==> src/rtl/relu_output_stager.sv <==
// Double-buffered ReLU output stager: fill bank collects node writes, present bank drives Layer 2.
// Latency: the edge that samples layerDone in EMPTY loads the present bank and raises outputsReady.
// Backpressure: four-phase ready/ack to Layer 2; a commit during a handshake is held pending and stalls writes.

`ifndef RELU_NODES
`define RELU_NODES 4
`endif
`ifndef LAYER_2_IN_BIT_WIDTH
`define LAYER_2_IN_BIT_WIDTH 8
`endif
`ifndef RELU_INDEX_WIDTH
`define RELU_INDEX_WIDTH 3
`endif

module relu_output_stager #(
   parameter int RELU_NODES  = `RELU_NODES,
   parameter int VALUE_WIDTH = `LAYER_2_IN_BIT_WIDTH,
   parameter int INDEX_WIDTH = `RELU_INDEX_WIDTH
) (
   input  logic                              clk,
   input  logic                              reset,
   input  logic                              nodeWriteEnable,
   input  logic [INDEX_WIDTH-1:0]            nodeIndex,
   input  logic [VALUE_WIDTH-1:0]            nodeValue,
   input  logic                              layerDone,
   output logic                              stagerBusy,
   output logic                              outputsReady,
   input  logic                              inputsRecieved,
   output logic [RELU_NODES*VALUE_WIDTH-1:0] layer2Input,
   output logic [7:0]                        layersSent
);

   localparam int BANK_WIDTH = RELU_NODES * VALUE_WIDTH;

   localparam logic [1:0] EMPTY   = 2'd0;
   localparam logic [1:0] PRESENT = 2'd1;
   localparam logic [1:0] RELEASE = 2'd2;

   logic [1:0]            state;
   logic                  pending;
   logic                  ackArmed;
   logic [BANK_WIDTH-1:0] fillBank;
   logic [BANK_WIDTH-1:0] presentBank;
   logic [BANK_WIDTH-1:0] fillNext;
   logic                  writeAccept;
   logic                  commitNow;
   logic                  ackTaken;

   // Out-of-range indices and writes while a commit is pending never touch the fill bank.
   assign writeAccept = nodeWriteEnable && !pending && (int'(nodeIndex) < RELU_NODES);

   // A commit happens only from EMPTY; a pending commit takes precedence over a fresh layerDone.
   assign commitNow = (state == EMPTY) && (pending || layerDone);

   // An ack counts only if it was seen low since the last accepted ack, so an ack
   // left high across reset cannot retire a layer it never saw.
   assign ackTaken = (state == PRESENT) && inputsRecieved && ackArmed;

   assign outputsReady = (state == PRESENT);
   assign stagerBusy   = pending;
   assign layer2Input  = presentBank;

   // Fill bank as it would look after this cycle's write, so a same-cycle write joins the commit.
   always_comb begin
      fillNext = fillBank;
      for (int i = 0; i < RELU_NODES; i++) begin
         if (writeAccept && (nodeIndex == INDEX_WIDTH'(i))) begin
            fillNext[i*VALUE_WIDTH +: VALUE_WIDTH] = nodeValue;
         end
      end
   end

   // Handshake FSM, bank swap, pending-commit tracking and acknowledged-layer count.
   always_ff @(posedge clk) begin
      if (reset) begin
         state       <= EMPTY;
         pending     <= 1'b0;
         ackArmed    <= 1'b0;
         fillBank    <= '0;
         presentBank <= '0;
         layersSent  <= 8'd0;
      end else begin
         if (!inputsRecieved) begin
            ackArmed <= 1'b1;
         end else if (ackTaken) begin
            ackArmed <= 1'b0;
         end

         case (state)
            EMPTY: begin
               if (commitNow) begin
                  presentBank <= fillNext;
                  fillBank    <= '0;
                  pending     <= 1'b0;
                  state       <= PRESENT;
               end else begin
                  fillBank <= fillNext;
               end
            end
            PRESENT: begin
               fillBank <= fillNext;
               if (layerDone && !pending) begin
                  pending <= 1'b1;
               end
               if (ackTaken) begin
                  state      <= RELEASE;
                  layersSent <= layersSent + 8'd1;
               end
            end
            RELEASE: begin
               fillBank <= fillNext;
               if (layerDone && !pending) begin
                  pending <= 1'b1;
               end
               if (!inputsRecieved) begin
                  state <= EMPTY;
               end
            end
            default: begin
               state <= EMPTY;
            end
         endcase
      end
   end

endmodule

==> config.mk <==
export PLATFORM = ihp-sg13g2
export DESIGN_NAME = relu_output_stager
export DESIGN_NICKNAME = d
export VERILOG_FILES = /design/src/rtl/relu_output_stager.sv
export SDC_FILE = /design/constraint.sdc
export NUM_CORES = 1
export LEC_CHECK = 0
export BUFFER_PORTS_ARGS = -buffer_cell sg13g2_buf_2
export CAP_MARGIN = 0
export CELL_PAD_IN_SITES_DETAIL_PLACEMENT = 0
export CELL_PAD_IN_SITES_GLOBAL_PLACEMENT = 1
export CORE_UTILIZATION = 43
export DETAILED_ROUTE_END_ITERATION = 10
export PLACE_DENSITY = 0.83
export SETUP_SLACK_MARGIN = 0.15
export SYNTH_ARGS = -nofsm -noshare
export SYNTH_HDL_FRONTEND = slang
export SYNTH_SLANG_ARGS = --single-unit
==> constraint.sdc <==
create_clock -name clk -period 1.2 [get_ports clk]
set_clock_uncertainty 0.1 [all_clocks]
set_input_delay 0 -clock clk [delete_from_list [all_inputs] [get_ports clk]]
set_output_delay 0 -clock clk [all_outputs]
set_load 0.02 [all_outputs]
== Word level (Yosys, flattened, before mapping) ==
Index checks and enable logic that the tools add are counted.
W data, S select, Z words.

* Muxes and demuxes: 15
* Add/subtract/negate cells: 1
* Eq/ne operators: 10
* $lt $le $gt $ge: 1
* Reduce and logical (&&, ||, !) cells: 20

{| class="wikitable"
|+ Operator list
! operator !! count
|-
| $pmux W32 S2 || 1
|-
| $mux W32 || 1
|-
| $mux W8 || 4
|-
| $logic_and A1 B1 Y1 || 10
|-
| $add A8 B1 Y8 const B || 1
|-
| $eq A3 B2 Y1 const B || 2
|-
| $mux W2 || 3
|-
| $ne A2 B1 Y1 const B || 3
|-
| $pmux W2 S3 || 1
|-
| $reduce_and A3 Y1 || 2
|-
| $mux W1 || 4
|-
| $ne A2 B2 Y1 const B || 2
|-
| $reduce_and A2 Y1 || 2
|-
| $eq A3 B1 Y1 const B || 1
|-
| $logic_not A3 Y1 || 1
|-
| $lt A3 B3 Y1 const B || 1
|-
| $eq A2 B1 Y1 const B || 1
|-
| $eq A2 B2 Y1 const B || 1
|-
| $logic_not A2 Y1 || 1
|-
| $pmux W1 S2 || 1
|-
| $reduce_bool A2 Y1 || 1
|-
| $reduce_or A2 Y1 || 1
|-
| $logic_not A1 Y1 || 1
|-
| $logic_or A1 B1 Y1 || 1
|}

* Output and inout port bits: 42
* Bits in registers: 76

== Longest topological paths before layout ==
Gate-level depths: netlist of run 1.

* Depth after elaboration: 7
* Mapped depth: 6

== Worst setup path after synthesis of run 1 ==
No wires, ideal clock.

* Path type: reg2reg
* From: reg layersSent[0]
* To: reg layersSent[7]
* Library setup time: 0.118 ns
* Slack: 0.128 ns
* Path buffers: 0
* Cell stages (with the launch flop): 5
* Arrival: 0.854 ns
* Cell sequence: dfrbpq_1 -> nand3_1 -> nor4_2 -> nand3_1 -> mux2_1

* Word-level cells in the longest chain between the ends: 1

{| class="wikitable"
|+ Ends and longest elaborated chain
! element !! line !! text
|-
| start: declaration || 30 || <nowiki>output logic [7:0] layersSent</nowiki>
|-
| start signal: assignment || 107 || <nowiki>layersSent <= layersSent + 8'd1;</nowiki>
|-
| $add A8 B1 Y8 || 107 ||
|}

No other way between the ends.
A chain may end at the register's enable or synchronous reset.

== Final worst setup path of run 1 ==
* From: reg pending, in the netlist stagerBusy
* To: reg fillBank[3]

* Word-level cells in the longest chain between the ends: 7
* Elaborated cells between the ends (all ways): 9

{| class="wikitable"
|+ Ends and longest elaborated chain
! element !! line !! text
|-
| start: declaration || 40 || <nowiki>logic pending;</nowiki>
|-
| start signal: assignment || 77 || <nowiki>pending <= 1'b0;</nowiki>
|-
| start signal: assignment || 94 || <nowiki>pending <= 1'b0;</nowiki>
|-
| start signal: assignment || 103 || <nowiki>pending <= 1'b1;</nowiki>
|-
| $logic_not A1 Y1 || 50 || <nowiki>assign writeAccept = nodeWriteEnable && !pending && (int'(nodeIndex) < RELU_NODES);</nowiki>
|-
| $logic_and A1 B1 Y1 (2 in a row) || 50 ||
|-
| $logic_and A1 B1 Y1 || 67 || <nowiki>if (writeAccept && (nodeIndex == INDEX_WIDTH'(i))) begin</nowiki>
|-
| $mux W8 || 67 ||
|-
| $mux W32 || 91 || <nowiki>if (commitNow) begin</nowiki>
|-
| $pmux W32 S2 (*) || 89 || <nowiki>case (state)</nowiki>
|-
| end signal: assignment || 97 || <nowiki>fillBank <= fillNext;</nowiki>
|-
| end signal: assignment || 101 || <nowiki>fillBank <= fillNext;</nowiki>
|-
| end signal: assignment || 111 || <nowiki>fillBank <= fillNext;</nowiki>
|-
| end: declaration || 42 || <nowiki>logic [BANK_WIDTH-1:0] fillBank;</nowiki>
|}

Mark *: on every way between the ends. The rest lies on a longest branch, timed or not.

==> flow_summary_export.csv, run 1 <==
group,metric,value,unit
drt,antenna_left,0,
floorplanning,initial_core_util,0.441,
final_layout,n_antenna_cell,0,
final_layout,design_area,9510,um^2
global_routing,overflow,0,
global_routing,antenna_found_initial,0,
power,p_sw_frac,0.190,
sta,final_max_slew_viol_count,0,
global_routing,grtUsagemetal4,0,
power,ir_drop,17.7,mV
sta,setup_violations,0,
final_layout,n_fill_cell,841,
status,violations,"negative hold slack, max-fanout violations",
status,outcome,"finished with violations",
clock_tree,clock-sinks,76,
synthesis,synth-seq-cells,76,
clock_tree,cts_htree_levels,4,
drt,firstDrtPassIters,4,
clock_tree,cts_hold_buffers,15,
synthesis,synthCells,393,
synthesis,synth_cell_types,30,
drt,num_vias,3528,
synthesis,avgSynthCellArea,17.7,um^2
floorplanning,dieArea,26300,um^2
sta,period_needed,1.15,ns
global_routing,use_metal3,0.120,
global_routing,grt_max_degree,17,
min_path,hold_class,"input pin to flip-flop",
synthesis,yosysSeqAreaShare,0.535,
worst_setup_path,reg2reg_from,"stagerBusy$_SDFFE_PP0P_",
power,p_comb_frac,0.130,
sta,fmax,870,MHz
global_routing,first_global_vias,3617,
sta,slew_headroom,0.910,
worst_setup_path,crit_buf_inv,2,
placed_design,dpl_cell_area,8060,um^2
floorplanning,die_x,162,um
min_path,hold_path_depth,5,
clock_tree,cts_buffer_depth,2,
worst_setup_path,cpLargestDelayFamily,"simple AND/OR/NAND/NOR gates",
worst_setup_path,crit_slowest_cell,"dfrbpq_2",
drt,wl_per_cell,23.7,um
final_layout,nets,633,
sta,rsz0062_at_grt,"yes",
min_path,min-delay-start,"nodeIndex[2]",
floorplanning,io_pins,58,
drt,wl,14900,um
drt,drcViolationCount,0,
power,p_leak,455,nW
synthesis,syn_area,6970,um^2
sta,drv_fanout,1,
worst_setup_path,reg2reg_depth,6,
floorplanning,core,15800,um^2
global_routing,grt.busiest_layer,"Metal2",
min_path,min_to,"fillBank[10]$_SDFFE_PP0P_",
power,pwr-share-seq,0.578,
run,max_cap_violations,0,
placed_design,port_buffers,57,
global_routing,use_metal2,0.204,
clock_tree,clock_latency,0.34,ns
worst_setup_path,end_kind,"flip-flop",
power,internal-power,5.07,mW
floorplanning,die_h,162,um
sta,worst_pin_slew,0.226,ns
power,p_switching,1.19,mW
placed_design,gp_congestion,0.488,
clock_tree,cts_buffers,17,
clock_tree,cts-root-buf,"buf_4",
clock_tree,clkTransAtPathRegs,0.03,ns
worst_setup_path,cp_data_arrival_time,1.25,ns
worst_setup_path,ff2ff_setup_slack,0.05,ns
worst_setup_path,critPathLaunchType,"flip-flop",
sta,whs,-0.0895,ns
clock_tree,cts_tree,"built",
worst_setup_path,critPathMaxStageDelay,0.20,ns
global_routing,grt_pass1_wl,23300,um
synthesis,ys_warn_count,1,
placed_design,post-dp-hpwl,11100,um
floorplanning,placementRows,33,
worst_setup_path,criticalPathCategory,"flip-flop to flip-flop",
drt,drt-initial-drc-count,161,
global_routing,track_usage,0.0786,
final_layout,syn_to_final_growth,36.5,%
worst_setup_path,crit_required,1.30,ns
sta,finalHoldViolations,16,
worst_setup_path,worstPathMaxFanout,8,
sta,fin_crit_sh,0.958,
worst_setup_path,crit_chain,"nand2b_2 -> buf_2 -> nor4_2 -> buf_4 -> nand3_1 -> o21ai_1",
worst_setup_path,reg2reg_to,"fillBank[3]$_SDFFE_PP0P_",
power,pwr-share-clk,0.292,
floorplanning,tap_cells,0,
drt,vias_per_cell,5.60,
power,total_power,6.26,mW
final_layout,drive_gt1_frac,0.251,
power,p_per_area,658,nW/um^2
[area by class of cell]
type                            count  area, um^2  area share
Tie cell                           76         552      0.0580
Inverter                            4        27.2     0.00286
Clock inverter                      4        21.8     0.00229
Sequential cell                    76        3730       0.392
Multi-Input combinational cell    282        2890       0.304
Timing Repair Buffer              160        1810       0.190
Clock buffer                       28         472      0.0496
[worst max path at each step]
stage / end / cells past startpoint / slack, ns / from
global placement: layer2Input[27]$_SDFFE_PP0P_ / 5 / 0.03 / stagerBusy$_SDFFE_PP0P_
global route: fillBank[9]$_SDFFE_PP0P_ / 6 / -0.006 / stagerBusy$_SDFFE_PP0P_
finish: fillBank[3]$_SDFFE_PP0P_ / 6 / 0.05 / stagerBusy$_SDFFE_PP0P_
detailed placement: layer2Input[27]$_SDFFE_PP0P_ / 5 / 0.01 / stagerBusy$_SDFFE_PP0P_
CTS: fillBank[3]$_SDFFE_PP0P_ / 6 / 0.09 / stagerBusy$_SDFFE_PP0P_
floorplan: layersSent[7]$_SDFFE_PP0P_ / 4 / 0.15 / layersSent[2]$_SDFFE_PP0P_
[flip-flops by register name, summed over array words and instances, names as in the netlist]
name and flops:
fillBank 32, layer2Input 32, layersSent 8, state 2
ackArmed 1, stagerBusy 1
[synth_stat cells (all sizes together)]
cell type	instances	area [um^2]
a21oi	9	109
a221oi	32	464
and2	11	99.8
buf	29	399
dfrbpq	76	3720
dlygate4sd2	1	14.5
inv	4	21.8
mux2	1	18.1
nand2	5	36.3
nand2b	35	334
nand3	39	354
nand4	1	10.9
nor2	45	330
nor2b	20	185
nor3	39	368
nor4	5	87.1
o21ai	32	290
or2	1	10.9
tiehi	1	7.26
xnor2	6	87.1
xor2	1	14.5
[cell usage in the layout (no fill, tap or decap), types with 2 or more instances in the layout]
| master | synthesis | layout |
|---|---|---|
| buf_8 | 8 | 33 |
| dlygate4sd3_1 | 0 | 15 |
| nand2b_2 | 3 | 3 |
| buf_2 | 8 | 77 |
| nor3_2 | 2 | 9 |
| o21ai_1 | 32 | 32 |
| and2_1 | 11 | 9 |
| nand2_1 | 5 | 3 |
| buf_4 | 6 | 9 |
| inv_1 | 4 | 7 |
| nor2b_1 | 19 | 19 |
| nand2b_1 | 32 | 32 |
| xnor2_1 | 6 | 6 |
| a221oi_1 | 32 | 32 |
| dfrbpq_1 | 76 | 71 |
| tiehi | 1 | 76 |
| and2_2 | 0 | 2 |
| nor3_1 | 37 | 30 |
| nor2_2 | 1 | 4 |
| nand2_2 | 0 | 2 |
| nand3_1 | 39 | 39 |
| dfrbpq_2 | 0 | 5 |
| buf_1 | 7 | 53 |
| a21oi_1 | 4 | 4 |
| a21oi_2 | 5 | 5 |
| nor2_1 | 44 | 41 |
| nor4_2 | 3 | 5 |
[per-layer routing]
layer | wire length (um) | share of wire
Metal5 | 0 | 0
Metal4 | 498 | 0.033
Metal3 | 6340 | 0.42
Metal2 | 8080 | 0.54
[worst reg2reg max path: stages, from the launching register on]
cell and delay (ns):
dfrbpq_2 0.20, nand2b_2 0.13, buf_2 0.10, nor4_2 0.12
buf_4 0.16, nand3_1 0.14, o21ai_1 0.07
[metrics by stage]
| step | setup TNS (ns) | util | worst slack [ns] | std cells | hold slack (ns) |
|---|---|---|---|---|---|
| 2_1_floorplan | 0 | - | 0.155 | 468 | -0.000655 |
| 5_1_grt | -0.0142 | 0.602 | -0.00636 | 630 | -0.105 |
| 3_3_place_gp | 0 | 0.510 | 0.0272 | 545 | 0.0907 |
| 4_1_cts | 0 | 0.578 | 0.0898 | 612 | -0.0983 |
| 6_report | 0 | 0.602 | 0.0501 | 630 | -0.0895 |
| 3_5_place_dp | 0 | 0.510 | 0.0139 | 545 | 0.106 |
[power groups by stage]
| stage | logic (mW) | clock network (mW) | registers (mW) |
|---|---|---|---|
| after global routing | 0.891 | 1.99 | 3.63 |
| final | 0.812 | 1.83 | 3.62 |
| after detailed placement | 0.631 | 0 | 3.66 |
| after floorplan | 0.377 | 0 | 3.71 |
| after CTS | 0.740 | 1.86 | 3.62 |
| after global placement | 0.621 | 0 | 3.65 |
[cell families after synthesis]
group,synth area share
AO/OA/AOI/OAI,0.124
other,0.00104
flip-flops,0.535
buffers and inverters,0.0625
AND/OR/NAND/NOR,0.261
multiplexers,0.00260
XOR/XNOR,0.0146
[timing repair]
item,4_1_cts,5_1_grt
setup buffers,20,18
pin swaps,41,60
setup endpoints to repair,66,69
resized for setup,37,30
hold endpoints to repair,69,16
No activity file was read; power rests on OpenSTA's default activity.
==> run 2, diff against run 1 <==
--- a/config.mk
+++ b/config.mk
@@ -9,6 +9,7 @@
 export CAP_MARGIN = 0
 export CELL_PAD_IN_SITES_DETAIL_PLACEMENT = 0
 export CELL_PAD_IN_SITES_GLOBAL_PLACEMENT = 1
+export CORE_ASPECT_RATIO = 1.2
 export CORE_UTILIZATION = 43
 export DETAILED_ROUTE_END_ITERATION = 10
 export PLACE_DENSITY = 0.83
==> constraint.sdc (replaced) <==
create_clock -name clk -period 1.2 [get_ports clk]
set_clock_uncertainty 0.1 [all_clocks]
set_input_delay 0.36 -clock clk [delete_from_list [all_inputs] [get_ports clk]]
set_output_delay 0.36 -clock clk [all_outputs]
set_load 0.02 [all_outputs]
==> run 2 against run 1 <==
Clock power down 7%. Largest cell class unchanged. Maximum frequency is 7.1% lower. Largest power group unchanged. Non-clock buffer count is 32 higher. The run ends with max-fanout violations, negative setup slack unresolved. Critical path depth decreased by 2. Critical endpoint is now outputsReady. Setup slack got worse by 0.087 ns. Count of clock-buffer cells in the layout fell by 11. First-iteration DRC count increased by 56%. Flip-flop and latch count did not move.
==> flow_summary_export.csv, run 2 (synthesis results as in run 1) <==
group,metric,value,unit
status,outcome,"finished with violations",
status,violations,"max-fanout violations, negative setup slack",
drt,wl,15700,um
final_layout,syn_to_final_growth,46.3,%
power,p_per_area,621,nW/um^2
clock_tree,cts_htree_levels,4,
worst_setup_path,critPathLaunchType,"flip-flop",
sta,fmax,808,MHz
worst_setup_path,crit_required,0.74,ns
drt,antenna_left,0,
clock_tree,clock-sinks,76,
drt,drt-initial-drc-count,251,
floorplanning,io_pins,58,
power,ir_drop,12.6,mV
placed_design,dp.cells,569,
sta,finalSetupTns,-0.0372,ns
floorplanning,dieArea,26400,um^2
global_routing,antenna_found_initial,0,
run,max_cap_violations,0,
sta,finalHoldViolations,0,
sta,rsz0062_at_grt,"yes",
worst_setup_path,end_kind,"primary output",
global_routing,first_global_vias,3726,
final_layout,mostFrequentLayoutCell,"buf_1",
min_path,hold_class,"input pin to flip-flop",
sta,final_max_slew_viol_count,0,
worst_setup_path,worstPathMaxFanout,2,
worst_setup_path,cp_data_arrival_time,0.78,ns
worst_setup_path,criticalPathCategory,"flip-flop to primary output",
sta,drv_fanout,1,
final_layout,stdcell_count,651,
sta,worst_pin_slew,0.225,ns
sta,setup_ws,-0.0372,ns
worst_setup_path,crit_chain,"buf_2 -> nand2b_2 -> inv_2 -> buf_8",
sta,whs,0.108,ns
floorplanning,tap_cells,0,
drt,vias_per_cell,5.54,
sta,fin_crit_sh,1.03,
power,p_leak,431,nW
final_layout,layout_common_cells,"buf_1 (90), buf_8 (78), tiehi (76), nor2_1 (44), dfrbpq_2 (42)",
floorplanning,die_x,151,um
placed_design,post-dp-hpwl,11800,um
sta,setup_violations,1,
clock_tree,cts-root-buf,"buf_4",
clock_tree,clkTransAtPathRegs,0.03,ns
global_routing,overflow,0,
clock_tree,cts_tree,"built",
sta,slew_headroom,0.910,
floorplanning,die_h,174,um
placed_design,gp_congestion,0.510,
worst_setup_path,cpLargestDelayFamily,"buffers and inverters",
drt,drcViolationCount,0,
global_routing,grt_max_degree,17,
global_routing,grt_pass1_wl,25100,um
placed_design,port_buffers,57,
global_routing,track_usage,0.0855,
drt,num_vias,3607,
worst_setup_path,crit_buf_inv,3,
clock_tree,cts_buffer_depth,2,
sta,period_needed,1.24,ns
worst_setup_path,crit_slowest_cell,"dfrbpq_1",
final_layout,nets,665,
final_layout,utilization,0.647,
final_layout,n_antenna_cell,0,
placed_design,dp_slack,-0.182,ns
floorplanning,initial_core_util,0.442,
floorplanning,placementRows,36,
final_layout,drive_gt1_frac,0.284,
clock_tree,cts_hold_buffers,0,
drt,wl_per_cell,24.1,um
clock_tree,clock_latency,0.34,ns
clock_tree,cts_buffers,17,
drt,firstDrtPassIters,4,
worst_setup_path,critPathMaxStageDelay,0.18,ns
floorplanning,core,15700,um^2
==> run 2: cell count changes in the layout (fill, tap and decap cells not counted) <==
cell and change:
and2_2 -1, inv_4 -1, buf_8 +45, dfrbpq_1 -37, nor2_2 -3, and2_1 +1
buf_2 -46, dlygate4sd3_1 -15, inv_2 +1, dfrbpq_2 +37, nor2_1 +3, buf_1 +37
nor3_1 +5, nor3_2 -5
==> run 2: worst min-delay path, cell delays in order <==
cell	delay, ns
buf_2	0.07
inv_1	0.04
nor3_1	0.04
==> run 2: cell type report <==
type | count | area, um^2
Multi-Input combinational cell | 282 | 2840
Fill cell | 794 | 5550
Clock inverter | 4 | 21.8
Clock buffer | 17 | 392
Sequential cell | 76 | 3800
Tie cell | 76 | 552
Timing Repair Buffer | 192 | 2560
Inverter | 4 | 23.6
==> run 2: power by group <==
part / internal, mW / switching [mW]
sequential: 3.61 / 0.0585
combinational: 0.515 / 0.455
clock: 1.02 / 0.680
==> run 2: what timing repair did <==
action,in CTS,in global routing
setup buffers,57,4
endpoints found under the setup margin,109,114
pin swaps,11,7
gates resized for setup,99,5
==> run 2: per-stage QoR <==
step | power (mW) | cell area, um^2
global route | 6.57 | 10200
floorplan | 4.09 | 7560
finish | 6.33 | 10200
detailed placement | 4.37 | 8470
CTS | 6.36 | 10100
global placement | 4.36 | 8470
==> run 2: final timing paths <==
kind	start	end	slack, ns	cells past startpoint
worst min-delay path	inputsRecieved	state[1]$_SDFFE_PP0P_	0.11	3
worst min register to register	fillBank[10]$_SDFFE_PP0P_	fillBank[10]$_SDFFE_PP0P_	0.21	2
worst max-delay path	state[0]$_SDFFE_PP0P_	outputsReady	-0.04	4
worst max register to register	state[0]$_SDFFE_PP0P_	layer2Input[26]$_SDFFE_PP0P_	0.01	7
==> run 2: metal layers <==
metal   routed length, um  vias up  GRT usage
Metal1                  -     1907          -
Metal2               8870     1613      0.229
Metal3               5980       87      0.120
Metal4                855        0    0.00335
Metal5                  0        -          0
